$ cat config.mk
export PLATFORM = ihp-sg13g2
export DESIGN_NAME = reg_file_resp_flat
export DESIGN_NICKNAME = d
export VERILOG_FILES = /design/src/rtl/reg_file_resp_if.sv /design/src/rtl/reg_file_resp.sv /design/src/flat_wrapper.sv
export SDC_FILE = /design/constraint.sdc
export NUM_CORES = 1
export LEC_CHECK = 0
export BUFFER_PORTS_ARGS = -buffer_cell sg13g2_buf_2
export CAP_MARGIN = 30
export CORE_MARGIN = 20
export CORE_UTILIZATION = 50
export CTS_BUF_LIST = sg13g2_buf_4
export DETAILED_ROUTE_END_ITERATION = 16
export HOLD_SLACK_MARGIN = 0.15
export PLACE_DENSITY = 0.77
export SLEW_MARGIN = 20
export SYNTH_ARGS = -nofsm -noshare
export SYNTH_HDL_FRONTEND = slang
export SYNTH_SLANG_ARGS = --single-unit
export TNS_END_PERCENT = 20
$ cat constraint.sdc
create_clock -name clk -period 17.45 [get_ports clk]
set_clock_uncertainty 0.15 [all_clocks]
set_input_delay 2.6175 -clock clk [delete_from_list [all_inputs] [get_ports clk]]
set_output_delay 2.6175 -clock clk [all_outputs]
set_load 0.01 [all_outputs]
$ cat src/rtl/reg_file_resp_if.sv
// Register-bus between the cpu initiator and the register-file responder.
interface reg_file_resp_if #(
  parameter int BUSW  = 32,
  parameter int RINDW = 4
);
  logic             mutexLow;
  logic             rrwen;
  logic [RINDW-1:0] RegInd;
  logic [BUSW-1:0]  RegDbusOut;
  logic [BUSW-1:0]  RegDbusIn;
  logic             RegAck;
  logic             RegErr;
  logic             busy;

  modport master (
    output mutexLow, rrwen, RegInd, RegDbusOut,
    input  RegDbusIn, RegAck, RegErr, busy
  );

  modport slave (
    input  mutexLow, rrwen, RegInd, RegDbusOut,
    output RegDbusIn, RegAck, RegErr, busy
  );
endinterface

$ cat src/rtl/reg_file_resp.sv
// Register-file responder: one read or write per bus claim, acknowledged
// with a single-cycle RegAck; register 0 is hardwired to zero.
module reg_file_resp #(
  parameter int       BUSW  = 32,
  parameter int       RINDW = 4,
  parameter int       NREGS = 16,
  parameter logic     REN   = 1'b1,
  parameter logic     WEN   = 1'b0
) (
  input logic             clk,
  input logic             rst,
  reg_file_resp_if.slave  bus
);

  typedef enum logic [1:0] {IDLE, READ, WRITE, HOLD} state_t;

  localparam logic [RINDW:0] NREGS_W = (RINDW + 1)'(NREGS);

  state_t           state;
  state_t           state_nx;
  logic [RINDW-1:0] idx_q;
  logic [BUSW-1:0]  wdata_q;
  logic [BUSW-1:0]  regs [NREGS];
  logic             in_range;
  logic             access;

  assign in_range = ({1'b0, idx_q} < NREGS_W);
  assign access   = (state == READ) || (state == WRITE);
  assign bus.busy = (state != IDLE);

  // NOTE: sequential state uses non-blocking assignments so every flop
  // samples pre-edge values regardless of block ordering.
  always_ff @(posedge clk or posedge rst) begin
    if (rst) state <= IDLE;
    else     state <= state_nx;
  end

  // NOTE: state_nx gets a default before the case so no path leaves it
  // unassigned, which would otherwise infer a latch.
  always_comb begin
    state_nx = state;
    case (state)
      IDLE: begin
        if (!bus.mutexLow) begin
          // An unknown rrwen falls to the else branch, i.e. a write.
          if (bus.rrwen == REN) state_nx = READ;
          else                  state_nx = WRITE;
        end
      end
      READ:    state_nx = HOLD;
      WRITE:   state_nx = HOLD;
      HOLD:    if (bus.mutexLow) state_nx = IDLE;
      default: state_nx = IDLE;
    endcase
  end

  // Request fields are captured on the claim edge; later bus changes are ignored.
  always_ff @(posedge clk or posedge rst) begin
    if (rst) begin
      idx_q         <= '0;
      wdata_q       <= '0;
      bus.RegDbusIn <= '0;
      bus.RegAck    <= 1'b0;
      bus.RegErr    <= 1'b0;
    end else begin
      if (state == IDLE && !bus.mutexLow) begin
        idx_q   <= bus.RegInd;
        wdata_q <= bus.RegDbusOut;
      end
      bus.RegAck <= access;
      bus.RegErr <= access && !in_range;
      if (state == READ)
        bus.RegDbusIn <= in_range ? regs[idx_q] : '0;
    end
  end

  // NOTE: the register array is explicitly cleared on reset because software
  // relies on every register reading zero after reset; this costs a reset
  // net per flop and rules out mapping the array onto RAM.
  always_ff @(posedge clk or posedge rst) begin
    if (rst) begin
      for (int i = 0; i < NREGS; i++) regs[i] <= '0;
    end else if (state == WRITE && in_range && idx_q != '0) begin
      regs[idx_q] <= wdata_q;
    end
  end

  logic unused_wen;
  assign unused_wen = WEN;

endmodule

$ cat src/flat_wrapper.sv
// flat-port wrapper written by rule: the top's interface ports become plain ports
module reg_file_resp_flat 
#(
  parameter int       BUSW  = 32,
  parameter int       RINDW = 4,
  parameter int       NREGS = 16,
  parameter logic     REN   = 1'b1,
  parameter logic     WEN   = 1'b0
)
  (clk, rst, bus_mutexLow, bus_rrwen, bus_RegInd, bus_RegDbusOut, bus_RegDbusIn, bus_RegAck, bus_RegErr, bus_busy);
  reg_file_resp_if #(.BUSW(BUSW), .RINDW(RINDW)) bus_i ();
  input logic clk;
  input logic rst;
  input wire logic [$bits(bus_i.mutexLow)-1:0] bus_mutexLow;
  input wire logic [$bits(bus_i.rrwen)-1:0] bus_rrwen;
  input wire logic [$bits(bus_i.RegInd)-1:0] bus_RegInd;
  input wire logic [$bits(bus_i.RegDbusOut)-1:0] bus_RegDbusOut;
  output wire logic [$bits(bus_i.RegDbusIn)-1:0] bus_RegDbusIn;
  output wire logic [$bits(bus_i.RegAck)-1:0] bus_RegAck;
  output wire logic [$bits(bus_i.RegErr)-1:0] bus_RegErr;
  output wire logic [$bits(bus_i.busy)-1:0] bus_busy;
  assign bus_i.mutexLow = bus_mutexLow;
  assign bus_i.rrwen = bus_rrwen;
  assign bus_i.RegInd = bus_RegInd;
  assign bus_i.RegDbusOut = bus_RegDbusOut;
  assign bus_RegDbusIn = bus_i.RegDbusIn;
  assign bus_RegAck = bus_i.RegAck;
  assign bus_RegErr = bus_i.RegErr;
  assign bus_busy = bus_i.busy;
  reg_file_resp #(.BUSW(BUSW), .RINDW(RINDW), .NREGS(NREGS), .REN(REN), .WEN(WEN)) u_core (.clk(clk), .rst(rst), .bus(bus_i));
endmodule
==> out/qor.yml, run 1 <==
rsz0062_at_grt: "false"
grt_pass1_vias: 17300
crit_fanout: 8
drv_fanout: 1
ant_nets: 0
hold_slack_ns: 0.150
maxSlewViolCount: 0
cts_tree: "done"
layout_min_cycle_time_ns: 4.33
die_area_mm2: 0.122
total_power_mw: 4.17
arrival_ns: 4.47
hold-path-cell-count: 2
hpwlAfterDp_um: 62600
grt_max_degree: 17
synthesis.area_mm2: 0.0480
worstSkewPairLatency_ns: 0.49
antennaDiodeCount: 0
cp.depth: 8
cts_resized: 0
syn_inst: 1950
ys_seq_area_share_pct: 56.3
powerDensity_mw_per_mm2: 84.5
syn_nets: 1990
maxCapViolations: 0
worstSetupStartpointType: "input port"
max_slew.worst_pin.slew_ns: 0.924
drtIter0Drc: 794
num_vias: 16000
grt_antenna_before_repair: 0
finalHoldViolCount: 0
gp_congestion: 0.477
r2r_cells: 7
firstDrtPassIters: 4
cts_inserted_buffers: 113
die_h_um: 350
synth_seq_cells: 551
cts_hold_buf: 1
path_clk_slew_ns: 0.04
syn_to_final_growth_pct: 2.82
wl_per_cell_um: 37.0
power.leakage_nw: 3140
required_ns: 17.59
htreeDepth: 4
root_buffer: "buf_4"
portBuffers: 73
core_area_mm2: 0.0946
ioPinCount: 75
avgSynthCellArea_um2: 24.6
ys_warn_count: 1
min_path_type: "reg -> reg"
relSlewSlack_pct: 63.2
finalSetupViolations: 0
setup_ws_ns: 13.12
end_kind: "async pin"
die_w_um: 350
final_cell_mix: "mux2_1, dfrbpq_1, buf_1"
cp_slowest_cell: "inv_1"
crit_chain: "buf_2, inv_1, buf_1, buf_1, buf_1, buf_1, buf_1, buf_1"
cp_common_cell: "buf_1"
layout.cells.most_common: "mux2_1"
pre_cts_ws_ns: 12.62
via_per_inst: 6.93
cp_top_family: "buffers and inverters"
cp_num_buf_inv: 8
final_cell_area_mm2: 0.0493
tns_ns: 0
vdd_drop_max_mv: 1.74
post-route-period-util_pct: 24.8
nets: 2295
grt_pass1_wl_um: 130000
postCtsSetupBuffers: 0
violations: "fanout limit"
fmax_ghz: 0.231
grt_usage_pct: 9.03
clkSinkCount: 551
final_layout_size_suffix_gt1_share_pct: 9.65
max-clock-path-buffers: 3
n_tap_cell: 0
start_util_pct: 50.7
rows: 81
grt_overflow: 0
status: "finished with violations"
drc_errors: 0
critical_path_class: "in -> async"
cpPeakStageDelay_ns: 0.27
drt_wl_total_um: 85600
synth_cell_types: 31
placed_area_mm2: 0.0473
## cell type report
class	count	area (um2)
clock buffer	113	1640
clock inverter	57	341
fill	4860	45300
inverter	58	318
multi-input combinational	1124	16900
sequential	551	27000
tie	1	7.26
timing repair buffer	406	3090
## kinds of logic after synthesis
group | share of synthesized area, %
AND/OR/NAND/NOR | 5.07
other | 0.0151
AO/OA/AOI/OAI | 3.77
buffers and inverters | 8.41
multiplexers | 26.5
flip-flops | 56.3
## Yosys cell counts
| library cell | count | area (um2) |
|---|---|---|
| and2_1 | 6 | 54.4 |
| o21ai_1 | 84 | 762 |
| nand2_2 | 5 | 54.4 |
| nor3_1 | 18 | 163 |
| tielo | 1 | 7.26 |
| nor4_1 | 11 | 120 |
| and3_1 | 1 | 12.7 |
| buf_1 | 76 | 552 |
| nand2_1 | 78 | 566 |
| buf_16 | 23 | 1040 |
| mux2_2 | 4 | 79.8 |
| nand2b_2 | 1 | 14.5 |
| buf_2 | 29 | 263 |
| nor2_1 | 24 | 174 |
| mux4_1 | 41 | 1560 |
| a21oi_1 | 76 | 689 |
| nor3_2 | 2 | 32.7 |
| buf_4 | 24 | 348 |
| buf_8 | 64 | 1510 |
| nor2_2 | 5 | 54.4 |
| inv_2 | 1 | 7.26 |
| nor2b_1 | 58 | 526 |
| nor2b_2 | 4 | 50.8 |
| mux2_1 | 609 | 11000 |
| nand3_1 | 54 | 490 |
| inv_1 | 57 | 310 |
| nand4_1 | 9 | 98.0 |
| dfrbpq_1 | 551 | 27000 |
| a22oi_1 | 30 | 325 |
| a221oi_1 | 2 | 29.0 |
| nand2b_1 | 2 | 18.1 |
## state kept, by name (all words and copies together), names as in the netlist
signal and flops:
u_core.wdata_q 32, u_core.idx_q 4, u_core.state 2, u_core.bus.RegDbusIn 32, u_core.regs 480, u_core.bus.RegAck 1
## per-stage QoR
step                cells  utilization [%]
floorplan            1950                -
global placement     2139             50.0
detailed placement   2139             50.0
CTS                  2310             52.1
global route         2310             52.1
finish               2310             52.1
## final timing paths
path / start / endpoint / slack [ns]
max in group clk: bus_mutexLow / u_core.wdata_q[11] / 13.60
min in group asynchronous: rst / u_core.regs[335] / 2.65
max reg2reg: u_core.idx_q[0] / u_core.regs[83] / 14.54
min reg2reg: u_core.bus.RegDbusIn[1] / u_core.bus.RegDbusIn[1] / 0.15
min: u_core.bus.RegDbusIn[1] / u_core.bus.RegDbusIn[1] / 0.15
max: rst / u_core.regs[445] / 13.12
## worst reg2reg max path, stage by stage (launching register included)
cell and delay [ns]:
dfrbpq_1 0.30, buf_1 0.22, inv_2 0.09, nor4_1 0.76
buf_1 0.46, buf_1 0.27, buf_1 0.32, mux2_1 0.24
## power by group
part | internal, mW | switching [mW] | total (mW)
logic | 0.574 | 0.547 | 1.12
registers | 2.33 | 0.161 | 2.49
clock network | 0.249 | 0.305 | 0.557
## layer usage
metal,global-route usage (%),wire (um)
Metal2,21.5,44000
Metal3,15.1,39700
Metal4,0.0693,1810
Metal5,0,60
Power figures use the tool's default switching activity.
==> run 2: changes to the inputs <==
PLACE_DENSITY = 0.8   (was 0.77)
clock period = 3.59 ns   (was 17.45 ns; I/O delays follow)
==> run 2 against run 1 <==
The run still ends with fanout limit unresolved. Critical path type is now reg -> reg. Flip-flop and latch count is the same. Final cell count grew 2.0%. Combinational power grew to 4.9 times the previous value. Critical path depth shrank 4. Clock power grew to 4.8 times the previous value. Count of clock-buffer cells in the layout is the same. Global-route usage grew 0.19 points. Worst setup slack lost 12 ns. Sequential power grew to 4.9 times the previous value. Largest cell class unchanged. Highest routed layer unchanged. Total power grew to 4.9 times the previous value.
==> out/qor.yml, run 2 (synthesized netlist as in run 1, its figures left out) <==
layout_min_cycle_time_ns: 2.64
hold_slack_ns: 0.144  # -0.00613 ns
cts_inserted_buffers: 111  # -1.8%
cts_tree: "done"
crit_fanout: 8  # unchanged
drt-metal2-wl_um: 45200  # +2.6%
grt_overflow: 0  # unchanged
grt_pass1_vias: 17700  # +2.7%
reg2reg_from: "u_core.idx_q[0]"
n_tap_cell: 0  # unchanged
cpPeakStageDelay_ns: 1.03  # +0.76 ns
cp_num_buf_inv: 2  # -6
crit_chain: "inv_2, nor4_1, buf_1, mux2_1"
hold-path-cell-count: 2  # unchanged
firstDrtPassIters: 5  # +1
ioPinCount: 75  # unchanged
r2r_cells: 4  # -3
post-route-period-util_pct: 73.5
reg_top3: "u_core.regs: 480 flops, u_core.bus.RegDbusIn: 32 flops, u_core.wdata_q: 32 flops"
wl_per_cell_um: 37.2  # +0.29%
clkSinkCount: 551  # unchanged
powerDensity_mw_per_mm2: 406  # +380%
gp_congestion: 0.485  # +1.6%
antennaDiodeCount: 0  # unchanged
critical_path_class: "reg -> reg"
r2r-end: "u_core.regs[84]"
rrSetupSlack_ns: 0.95  # -13.59 ns
finish.utilization_pct: 52.9  # +0.77 points
fmax_ghz: 0.379
drtIter0Drc: 835  # +5.2%
cp_top_family: "simple AND/OR/NAND/NOR gates"
core_area_mm2: 0.0946  # unchanged
root_buffer: "buf_4"
cp_slowest_cell: "nor4_1"
dr_wl_metal4_um: 1940  # +7.2%
min_path_type: "reg -> reg"
rows: 81  # unchanged
tns_ns: 0  # unchanged
grt_pass1_wl_um: 133000  # +2.0%
cts_resized: 0  # unchanged
die_h_um: 350  # unchanged
grt_antenna_before_repair: 1  # +1
worstSetupStartpointType: "flip-flop"
drv_fanout: 1  # unchanged
status: "finished with violations"
via_per_inst: 7.00  # +0.92%
rsz0062_at_grt: "false"
largest_reg_flops: 480  # unchanged
min-delay-start: "u_core.bus.RegDbusIn[26]"
max_slew.worst_pin.slew_ns: 1.26  # +0.341 ns
hpwlAfterDp_um: 63400  # +1.3%
final_layout_size_suffix_gt1_share_pct: 10.1  # +0.45 points
final_cell_area_mm2: 0.0500  # +1.5%
arrival_ns: 2.88  # -1.59 ns
drc_errors: 0  # unchanged
path_clk_slew_ns: 0.05  # about the same
finalHoldViolCount: 0  # unchanged
drt_wl_total_um: 87500  # +2.3%
end_kind: "flip-flop"
power.leakage_nw: 3110  # -0.87%
start_util_pct: 50.7  # unchanged
maxCapViolations: 0  # unchanged
ant_nets: 0  # unchanged
die_area_mm2: 0.122  # unchanged
portBuffers: 73  # unchanged
htreeDepth: 4  # unchanged
num_vias: 16500  # +2.9%
relSlewSlack_pct: 49.6  # -14 points
total_power_mw: 20.3  # +390%
worstHoldEndpoint: "u_core.bus.RegDbusIn[26]"
required_ns: 3.83  # -13.76 ns
wl_metal3_um: 40400  # +1.8%
finalSetupViolations: 0  # unchanged
layout.cells.most_common: "mux2_1"
worstSkewPairLatency_ns: 0.52  # +0.03 ns
top_register: "u_core.regs"
max-clock-path-buffers: 3  # unchanged
maxSlewViolCount: 0  # unchanged
syn_to_final_growth_pct: 4.34
vdd_drop_max_mv: 6.66  # +280%
final_cell_mix: "mux2_1, dfrbpq_1, buf_1"
grt_max_degree: 17  # unchanged
grt_usage_pct: 9.23  # +0.19 points
postCtsSetupBuffers: 0  # unchanged
cts_hold_buf: 41  # +40
violations: "fanout limit"
nets: 2336  # +1.8%
die_w_um: 350  # unchanged
placed_area_mm2: 0.0474  # +0.12%
[run 2: cell count changes in the layout (fill, tap and decap cells not counted), sizes merged]
cell	before	now
buf	518	521
dlygate4sd3	1	41
inv	115	118
[run 2: area by class of cell]
type                       count  area (um2)
fill                        4820       44600
clock inverter                60         361
sequential                   551       27000
timing repair buffer         449        3790
multi-input combinational   1124       16900
inverter                      58         323
clock buffer                 113        1640
tie                            1        7.26
[run 2: worst min-delay path: stages (launching register included)]
cell and delay (ns):
dfrbpq_1 0.18, inv_1 0.03, a21oi_1 0.05
[run 2: per-layer routing]
metal	vias to the layer above	GRT usage, %	share of wire (%)
Metal1	8085	-	-
Metal4	4	0.0693	2.2
Metal3	314	15.5	46
Metal2	8083	22.0	52
Metal5	-	0	0.029
[run 2: how the worst max path moves through the flow]
stage | startpoint | to | slack, ns | cells past startpoint
after floorplan | rst | u_core.bus.RegAck | 0.33 | 1
after global placement | u_core.idx_q[0] | u_core.regs[84] | 1.08 | 4
after detailed placement | u_core.idx_q[0] | u_core.regs[84] | 1.03 | 4
after CTS | u_core.idx_q[0] | u_core.regs[78] | 1.01 | 4
after global routing | u_core.idx_q[0] | u_core.regs[84] | 0.83 | 4
final | u_core.idx_q[0] | u_core.regs[84] | 0.95 | 4
[run 2: through the flow]
stage,instances,setup slack (ns)
final,2356,0.952
after global routing,2356,0.835
after CTS,2356,1.01
after detailed placement,2142,1.03
after global placement,2142,1.08
after floorplan,1950,0.334
[run 2: power by group]
group | total (mW) | internal (mW) | switching [mW]
Sequential | 12.1 | 11.3 | 0.804
Clock | 2.70 | 1.22 | 1.48
Combinational | 5.50 | 2.82 | 2.68
==> run 3: changes to the inputs <==
PLACE_DENSITY = 0.77   (was 0.8)
clock period = 2.7 ns   (was 3.59 ns; I/O delays follow)
==> run 3 against run 2 <==
Global-route usage increased by 0.051 points. Hold slack gained 0.011 ns. Sequential share of layout area fell by 0.19 points. Largest power group unchanged. Critical path depth grew 2. Final area is 0.36% higher. Register-to-register slack lost 0.70 ns. Die area is the same. Worst setup slack got worse by 0.70 ns. Clock power is 33% higher. Critical endpoint is now u_core.regs[317]. Via count about the same. The flow still finishes with violations (fanout limit). Final cell count grew 0.76%.
==> out/qor.yml, run 3 (synthesized netlist as in run 1, its figures left out) <==
status: "finished with violations"
crit_chain: "nor2b_2, buf_2, inv_1, nor3_1, buf_1, mux2_1"
drt_wl_total_um: 87500  # about the same
tns_ns: 0  # unchanged
final_cell_area_mm2: 0.0502  # +0.36%
grt_usage_pct: 9.28  # +0.051 points
finalHoldViolCount: 0  # unchanged
vdd_drop_max_mv: 5.95  # -11%
grt_antenna_before_repair: 1  # unchanged
critical_path_class: "reg -> reg"
syn_to_final_growth_pct: 4.71
relSlewSlack_pct: 59.9  # +10 points
firstDrtPassIters: 5  # unchanged
hpwlAfterDp_um: 63900  # +0.67%
clkSinkCount: 551  # unchanged
hold_slack_ns: 0.155  # +0.0109 ns
finalSetupViolations: 0  # unchanged
violations: "fanout limit"
cts_tree: "done"
die_area_mm2: 0.122  # unchanged
min_path_type: "reg -> reg"
num_vias: 16500  # -0.024%
final_layout_size_suffix_gt1_share_pct: 10.2  # +0.092 points
final_cell_mix: "mux2_1, dfrbpq_1, buf_1"
hold-path-cell-count: 2  # unchanged
max-clock-path-buffers: 3  # unchanged
path_clk_slew_ns: 0.05  # about the same
die_h_um: 350  # unchanged
postCtsSetupBuffers: 0  # unchanged
crit_fanout: 8  # unchanged
cp_num_buf_inv: 3  # +1
required_ns: 2.94  # -0.89 ns
maxSlewViolCount: 0  # unchanged
wl_per_cell_um: 36.8  # -0.83%
root_buffer: "buf_4"
dpl.cell_count: 2161  # +0.89%
finish.utilization_pct: 53.1  # +0.19 points
final_cells: 2374  # +0.76%
cp_top_family: "simple AND/OR/NAND/NOR gates"
setup_ws_ns: 0.252  # -0.700 ns
reg2reg_from: "u_core.idx_q[2]"
reg_top3: "u_core.regs: 480 flops, u_core.bus.RegDbusIn: 32 flops, u_core.wdata_q: 32 flops"
htreeDepth: 4  # unchanged
rsz0062_at_grt: "false"
top_register: "u_core.regs"
n_tap_cell: 0  # unchanged
ioPinCount: 75  # unchanged
crit_start: "u_core.idx_q[2]"
worstSetupStartpointType: "flip-flop"
maxCapViolations: 0  # unchanged
power.leakage_nw: 3090  # -0.61%
cpPeakStageDelay_ns: 0.77  # -0.26 ns
ant_nets: 0  # unchanged
layout.cells.most_common: "mux2_1"
rows: 81  # unchanged
min-delay-start: "u_core.bus.RegDbusIn[11]"
total_power_mw: 27.0  # +33%
grt_pass1_vias: 17700  # -0.011%
arrival_ns: 2.68  # -0.20 ns
drtIter0Drc: 846  # +1.3%
cp.depth: 6  # +2
core_area_mm2: 0.0946  # unchanged
cts_inserted_buffers: 112  # +0.90%
grt_overflow: 0  # unchanged
drv_fanout: 1  # unchanged
start_util_pct: 50.7  # unchanged
max_slew.worst_pin.slew_ns: 1.01  # -0.258 ns
placed_area_mm2: 0.0476  # +0.41%
largest_reg_flops: 480  # unchanged
r2r_cells: 6  # +2
nets: 2356  # +0.86%
gp_congestion: 0.473  # -2.4%
fmax_ghz: 0.409  # +7.8%
die_w_um: 350  # unchanged
post-route-period-util_pct: 90.7  # +17 points
drc_errors: 0  # unchanged
grt_max_degree: 17  # unchanged
grt_pass1_wl_um: 133000  # +0.24%
via_per_inst: 6.94  # -0.78%
portBuffers: 73  # unchanged
cp_slowest_cell: "nor3_1"
end_kind: "flip-flop"
pre_cts_ws_ns: 0.354  # -0.672 ns
powerDensity_mw_per_mm2: 537  # +32%
layout_min_cycle_time_ns: 2.45  # -0.190 ns
antennaDiodeCount: 0  # unchanged
worstSkewPairLatency_ns: 0.52  # about the same
## run 3: cell types whose count changed in the layout (fill, tap and decap cells not counted)
cell,change
buf_1,+11
buf_2,+5
inv_1,+3
inv_2,-3
buf_8,+2
inv_4,-2
buf_4,+1
inv_8,+1
## run 3: worst min-delay path: cells and delay by family (launching register included)
| family | cells | cell delay, ns |
|---|---|---|
| flip-flops | 1 | 0.19 |
| AO/OA/AOI/OAI | 1 | 0.05 |
| buffers and inverters | 1 | 0.03 |
## run 3: final cells by class
cell class / count / area (um2)
timing repair buffer: 468 / 3980
clock inverter: 59 / 345
fill: 4869 / 44400
inverter: 58 / 330
tie: 1 / 7.26
multi-input combinational: 1124 / 16900
sequential: 551 / 27000
clock buffer: 113 / 1640
## run 3: routing by layer
layer	part of all wire, %	up-vias	wire length, um	track usage (%)
Metal2	51	8006	44200	22.0
Metal4	2.9	4	2500	0.0450
Metal1	-	8133	-	-
Metal5	0.025	-	22	0
Metal3	47	339	40800	15.6
## run 3: timing repair
| action | in CTS | in global routing |
|---|---|---|
| endpoints found under the hold margin | 41 | 0 |
| resized for setup | 0 | 0 |
| hold buffers | 41 | 0 |
## run 3: worst paths after layout
kind | endpoint | slack (ns)
max | u_core.regs[317] | 0.25
min | u_core.bus.RegDbusIn[11] | 0.15
max reg2reg | u_core.regs[317] | 0.25
min reg2reg | u_core.bus.RegDbusIn[11] | 0.15
max in group asynchronous | u_core.regs[93] | 1.14
min in group asynchronous | u_core.regs[192] | 0.47
## run 3: power breakdown
part,switching (mW),internal (mW)
logic,3.56,3.76
registers,1.05,15.0
clock network,1.96,1.61
total,6.57,20.4
